==> config.mk <==
export PLATFORM = asap7
export DESIGN_NAME = div_sequencer
export DESIGN_NICKNAME = d
export VERILOG_FILES = /design/src/rtl/div_sequencer.sv
export SDC_FILE = /design/constraint.sdc
export NUM_CORES = 1
export LEC_CHECK = 0
export BUFFER_PORTS_ARGS = -buffer_cell BUFx2_ASAP7_75t_R
export CAP_MARGIN = 20
export CORE_MARGIN = 1.2
export CORE_UTILIZATION = 45
export CORNER = BC
export DETAILED_ROUTE_END_ITERATION = 7
export GPL_TIMING_DRIVEN = 0
export PLACE_DENSITY = 0.74
export SYNTH_ARGS = -nofsm -noshare
export SYNTH_HDL_FRONTEND = slang
export SYNTH_SLANG_ARGS = --single-unit
==> constraint.sdc <==
# times in ps, capacitances in fF
create_clock -name clk -period 400 [get_ports clk]
set_input_delay 20 -clock clk [delete_from_list [all_inputs] [get_ports clk]]
set_output_delay 20 -clock clk [all_outputs]
set_load 1 [all_outputs]
==> src/rtl/div_sequencer.sv <==
// Multi-cycle 32-bit integer divider for DIV/DIVU/REM/REMU: restoring radix-2, one bit per cycle.
// Divide-by-zero and signed overflow bypass the iteration and finish one cycle after the start.
module div_sequencer (
  input  logic        clk,
  input  logic        rst,
  input  logic        start,
  input  logic [1:0]  op,
  input  logic [31:0] a,
  input  logic [31:0] b,
  output logic        stall_EX,
  output logic        busy,
  output logic        done,
  output logic [31:0] result
);

  typedef enum logic [1:0] {
    StIdle,
    StCalc,
    StDone
  } state_e;

  state_e      state_q, state_d;
  logic [4:0]  cnt_q;
  logic [31:0] quot_q;      // dividend bits shift out of the top, quotient bits shift in below
  logic [31:0] rem_q;
  logic [31:0] divisor_q;
  logic        rem_sel_q;   // 1: REM/REMU, 0: DIV/DIVU
  logic        neg_quot_q;
  logic        neg_rem_q;
  logic [31:0] result_q;

  logic        accept;
  logic        signed_op;
  logic        a_neg;
  logic        b_neg;
  logic [31:0] a_mag;
  logic [31:0] b_mag;
  logic        div_zero;
  logic        overflow;
  logic [32:0] rem_shift;
  logic        rem_ge;
  logic [31:0] rem_sub;
  logic [31:0] rem_next;
  logic [31:0] quot_next;
  logic [31:0] quot_fix;
  logic [31:0] rem_fix;
  logic [31:0] res_fix;

  // Operand preparation for a new request
  always_comb begin
    accept    = (state_q == StIdle) && start;
    signed_op = ~op[0];
    a_neg     = signed_op & a[31];
    b_neg     = signed_op & b[31];
    a_mag     = a_neg ? (~a + 32'd1) : a;
    b_mag     = b_neg ? (~b + 32'd1) : b;
    div_zero  = (b == 32'd0);
    overflow  = signed_op && (a == 32'h8000_0000) && (b == 32'hFFFF_FFFF);
  end

  // One restoring iteration
  always_comb begin
    rem_shift = {rem_q, quot_q[31]};
    rem_ge    = (rem_shift >= {1'b0, divisor_q});
    // The true difference is below 2^32 whenever it is used, so 32 bits suffice
    rem_sub   = rem_shift[31:0] - divisor_q;
    rem_next  = rem_ge ? rem_sub : rem_shift[31:0];
    quot_next = {quot_q[30:0], rem_ge};
  end

  // Sign fix-up and result select
  always_comb begin
    quot_fix = neg_quot_q ? (~quot_q + 32'd1) : quot_q;
    rem_fix  = neg_rem_q ? (~rem_q + 32'd1) : rem_q;
    res_fix  = rem_sel_q ? rem_fix : quot_fix;
  end

  always_comb begin
    state_d  = state_q;
    stall_EX = 1'b0;
    busy     = 1'b0;
    done     = 1'b0;
    unique case (state_q)
      StIdle: begin
        stall_EX = start;
        if (start) begin
          state_d = (div_zero || overflow) ? StDone : StCalc;
        end
      end
      StCalc: begin
        stall_EX = 1'b1;
        busy     = 1'b1;
        if (cnt_q == 5'd31) begin
          state_d = StDone;
        end
      end
      StDone: begin
        done    = 1'b1;
        state_d = StIdle;
      end
      default: state_d = StIdle;
    endcase
  end

  // Present the fixed-up value in the done cycle itself, then hold it
  assign result = (state_q == StDone) ? res_fix : result_q;

  always_ff @(posedge clk or posedge rst) begin
    if (rst) begin
      state_q <= StIdle;
    end else begin
      state_q <= state_d;
    end
  end

  always_ff @(posedge clk or posedge rst) begin
    if (rst) begin
      cnt_q      <= 5'd0;
      quot_q     <= 32'd0;
      rem_q      <= 32'd0;
      divisor_q  <= 32'd0;
      rem_sel_q  <= 1'b0;
      neg_quot_q <= 1'b0;
      neg_rem_q  <= 1'b0;
      result_q   <= 32'd0;
    end else begin
      if (accept) begin
        cnt_q     <= 5'd0;
        rem_sel_q <= op[1];
        divisor_q <= b_mag;
        if (div_zero) begin
          quot_q     <= 32'hFFFF_FFFF;
          rem_q      <= a;
          neg_quot_q <= 1'b0;
          neg_rem_q  <= 1'b0;
        end else if (overflow) begin
          quot_q     <= 32'h8000_0000;
          rem_q      <= 32'd0;
          neg_quot_q <= 1'b0;
          neg_rem_q  <= 1'b0;
        end else begin
          quot_q     <= a_mag;
          rem_q      <= 32'd0;
          neg_quot_q <= a_neg ^ b_neg;
          neg_rem_q  <= a_neg;
        end
      end else if (state_q == StCalc) begin
        quot_q <= quot_next;
        rem_q  <= rem_next;
        cnt_q  <= cnt_q + 5'd1;
      end else if (state_q == StDone) begin
        result_q <= res_fix;
      end
    end
  end

endmodule

---- After elaboration in Yosys (flattened, before gate mapping) ----
Cells that the tools add are included.
word-level totals
  register bits ........................... 138
  output and inout bits ................... 35
  word-level logic and storage cells ...... 69
operators by class
  add/sub/neg operators ................... 6
  magnitude comparators ................... 1
  eq/ne operators ......................... 7
  muxes and demuxes ....................... 27
  bitwise logic cells ..................... 10
  reductions and logical operators ........ 9
operators with widths
  kind                     number
  $mux W32                 14
  $add A32 B1 Y32 const B  4
  $not A32 Y32             4
  $eq A32 B32 Y1 const B   2
  $ge A33 B32 Y1           1
  $logic_not A32 Y1        1
  $sub A32 B32 Y32         1
  $mux W5                  2
  $mux W1                  6
  $mux W2                  3
  $add A5 B1 Y5 const B    1
  $eq A5 B5 Y1 const B     1
  $ne A2 B2 Y1 const B     2
  $pmux W2 S2              1
  $reduce_and A2 Y1        2
  $logic_and A1 B1 Y1      3
  $not A1 Y1               3
  $and A1 B1 Y1            2
  $eq A2 B1 Y1 const B     1
  $eq A2 B2 Y1 const B     1
  $logic_not A2 Y1         1
  $pmux W1 S2              1
  $reduce_bool A2 Y1       1
  $logic_or A1 B1 Y1       1
  $xor A1 B1 Y1            1

---- Logic depth before layout (Yosys ltp) ----
  depth after elaboration ................. 7
  mapped depth ............................ 14
  gate-level depth less buffers ........... 13

---- Worst setup path before layout ----
OpenSTA, ideal clock, no wires.
  path type ............................... register to output
  from .................................... reg quot_q[0]
  to ...................................... out result[28]
  arrival ................................. 336.0 ps
  setup slack ............................. 44.0 ps
  stages on the path, launching flop included .. 13
  path buffers ............................ 1
  cell sequence ........................... DFFASRHQNx1 -> BUFx2 -> AND5x1 -> AND5x1 -> AND5x1 -> AND4x1 -> AND2x2 -> AND3x1 -> AO21x1 -> XOR2x2 -> NAND2x1 -> OA211x2 -> AOI21x1
between the ends
  longest elaborated chain between the ends .. 5
ends and longest elaborated chain
  element                   line  RTL
  start: declaration        24    logic [31:0] quot_q;
  start signal: assignment  142   quot_q <= a_mag;
  start signal: assignment  148   quot_q <= quot_next;
  $not A32 Y32              73    quot_fix = neg_quot_q ? (~quot_q + 32'd1) : quot_q;
  $add A32 B1 Y32           73
  $mux W32                  73
  $mux W32                  75    res_fix = rem_sel_q ? rem_fix : quot_fix;
  $mux W32                  n/a
  end: declaration          13    output logic [31:0] result
No other way between the ends.

---- Final worst setup path ----
  from .................................... reg quot_q[1]
  to ...................................... out result[28]
The elaborated chain is that of the path after synthesis.

==> reports/results.tsv <==
metric	value	unit
Crit. Startpoint	quot_q[1]	
P_int	3.60	mW
Congestion Overflow GR	0	
Switching Power	2.21	mW
Die Area	503	um^2
worst hold path type	in -> reg	
Critical R2R Launch	divisor_q[0]	
Least-Margin Pin Slew	110	ps
Initial Utilization	0.458	
Net Sw Frac	0.380	
ratio of cells with drive above 1 in the final layout	0.506	
cell mode on critical path	AND5x2	
clock skew	4.64	ps
critical path class	reg -> out	
largest family of logic cells by synthesized area	compound AO/OA/AOI/OAI gates	
MaxCap Viol Count	0	
M3 routed WL	2.35	mm
Worst EP required	380	ps
worst path arrival time	372	ps
Post-synth top flop	DFFASRHQNx1	
number of global-route vias before repair	12900	
leakage	131	nW
Synth Cell Area	180	um^2
slack of the worst reg-to-reg path	39	ps
slowest CP cell	DFFASRHQNx1	
Clock Latency Late Sink	65	ps
PwrDens	27000	nW/um^2
antenna viol nets, final	0	
drt via density	7.79	
DR WL M4	581	um
H-tree depth reported by CTS	4	
Reg2Reg Depth	13	
Clock Power Share	0.095	
leading cell type in the layout, fill and taps excluded	BUFx2	
GRT Total Usage	0.111	
compound-cell area share of the yosys netlist	0.283	
Async S/R FF share, synth	1.00	
final wirelength	4.73	mm
Core Area	394	um^2
CTS buffer count	17	
Seq pwr share	0.221	
diode count	0	
crit path capture	result[28]	
Rel. slew slack	0.656	
simple-gate portion of the synthesized area	0.180	
endpoints failing setup	0	
critical path startpoint category	flop	
Routed wire per std cell	2.50	um
Die Y	22.4	um
clk sinks	138	
hpwl dp	3.76	mm
fin nets	1800	
first-pass GRT wire length	7.10	mm
Distinct cells, synth	40	
Seq/Total Area, Yosys	0.290	
DR DRC count	0	
FMAX	2550	MHz
starting DRC count in detailed routing	343	
CTS tree	done	
CTS root buf	BUFx4	
fin crit share	0.979	
RSZ-0062 raised after global routing	yes	
status	finished clean	
Max stage delay on crit path	39	ps
worst vdd rail ir drop	0.00764	V
CTS Buffer Depth	2	
placed cells	1733	
First-pass DRT Iterations	4	
I/O pin count	104	
filler-free cell count of the finished design	1888	
gpl congestion	0.622	
PortBufs	103	
die width	22.4	um
vias	14700	
number of synthesized register bits	138	
Combinational Power Share	0.684	
Fin. Hold Viols	0	
most frequent cells in the layout	BUFx2 (294), XNOR2x2 (153), DFFASRHQNx1 (138), TIEHIx1 (138), AO21x1 (136)	
RR Endpoint	rem_q[26]	
largest net degree at the start of global routing	59	
nature of the critical path endpoint	output port	
Post-Syn Instances	1345	
fin crit period	392	ps
M2 WL	1.69	mm
Mean Syn Cell Area	0.134	um^2
area grow syn2layout	18.9	%
FP Rows	73	
xor/xnor cell area share of the yosys netlist	0.179	
CP Max Fanout	5	
setup TNS	0	ps
max-slew violations	0	
Placement Cell Area	199	um^2
clk slew on worst S/H paths	12	ps
cell chain of the critical path	BUFx3, AND5x2, AND5x2, AND5x2, AND4x1, AND2x4, AND3x4, AO21x1, XOR2x2, NAND2x1, OA211x2, AOI21x1, BUFx3	
post-synthesis adder-cell area fraction	0.0157	
Design Area, Final	215	um^2
YS warnings	1	
[timing repair]
item	4_1_cts	5_1_grt
hold buffers	111	0
setup endpoints to repair	9	6
setup buffers	12	2
gates resized for setup	10	4
pin swaps	4	5
hold endpoints to repair	125	0
[sequential cells by signal, indices dropped and copies added (netlist names)]
signal,cells
cnt_q,5
quot_q,32
rem_q,32
divisor_q,32
result_q,32
state_q,2
rem_sel_q,1
neg_quot_q,1
neg_rem_q,1
[logic make-up after synthesis]
| logic type | after synthesis |
|---|---|
| fa+ha+maj | 21 |
| other cells | 1 |
| simple gates | 358 |
| xor+xnor | 201 |
| compound gates | 463 |
| flops | 138 |
| buf+inv | 163 |
[worst min-delay path by stage]
stage	from	to	slack [ps]	cells after the start
floorplan	a[27]	rem_q[27]	23	1
finish	b[22]	divisor_q[22]	3	4
CTS	b[5]	divisor_q[5]	0.4	4
detailed placement	rst	result_q[29]	36	2
global route	a[22]	rem_q[22]	0.2	4
global placement	result_q[24]	result_q[24]	40	1
[worst max-delay path, delay by kind of cell (launching register included)]
kind,cells,cell delay (ps)
XOR/XNOR,1,24
buffers and inverters,2,29
AND/OR/NAND/NOR,7,157
AO/OA/AOI/OAI,3,54
flip-flops,1,39
[cell usage after synthesis, types with 25 or more instances]
| library cell | number | area [um^2] |
|---|---|---|
| INVx1 | 81 | 3.54 |
| AO32x1 | 35 | 4.08 |
| AND3x1 | 57 | 4.99 |
| OR3x1 | 38 | 3.32 |
| NAND2x1 | 59 | 5.16 |
| DFFASRHQNx1 | 138 | 52.3 |
| AND2x2 | 109 | 9.54 |
| AOI22x1 | 25 | 3.65 |
| OA211x2 | 32 | 3.73 |
| OA21x2 | 121 | 12.3 |
| XNOR2x2 | 153 | 24.5 |
| AO21x1 | 136 | 11.9 |
| XOR2x2 | 47 | 7.54 |
| AOI21x1 | 50 | 5.83 |
| BUFx2 | 81 | 5.90 |
[layout make-up]
cell class / count / area (um^2)
Fill cell: 1959 / 179
Clock buffer: 27 / 4.99
Timing Repair Buffer: 230 / 17.5
Sequential cell: 138 / 52.3
Clock inverter: 4 / 0.321
Multi-Input combinational cell: 1043 / 120
Inverter: 82 / 3.63
Tap cell: 146 / 4.26
Tie cell: 138 / 6.04
Buffer: 80 / 5.86
[metal layers]
layer	global-route usage	vias up	part of all wire
M7	0	-	0
M6	0	0	0.0017
M5	0.0192	6	0.021
M4	0.0301	90	0.12
M3	0.231	1023	0.50
M2	0.260	8172	0.36
M1	-	5415	-
[stage by stage]
stage | total power, mW | hold slack (ps) | worst slack (ps) | util
final | 5.80 | 3.36 | 8.22 | 0.545
after global routing | 5.98 | 0.227 | -2.70 | 0.545
after CTS | 5.77 | 0.381 | -0.0194 | 0.544
after detailed placement | 5.16 | 35.6 | 9.30 | 0.505
after global placement | 5.13 | 40.2 | 10.4 | 0.503
after floorplan | 4.66 | 22.9 | 44.0 | -
[power by group through the flow]
stage          clock [mW]  combinational, mW  sequential (mW)
3_5_place_dp            0               3.86             1.30
2_1_floorplan           0               3.41             1.25
3_3_place_gp            0               3.83             1.30
4_1_cts             0.555               3.95             1.27
5_1_grt             0.573               4.10             1.30
6_report            0.553               3.97             1.28
No activity file was read; power rests on OpenSTA's default activity.
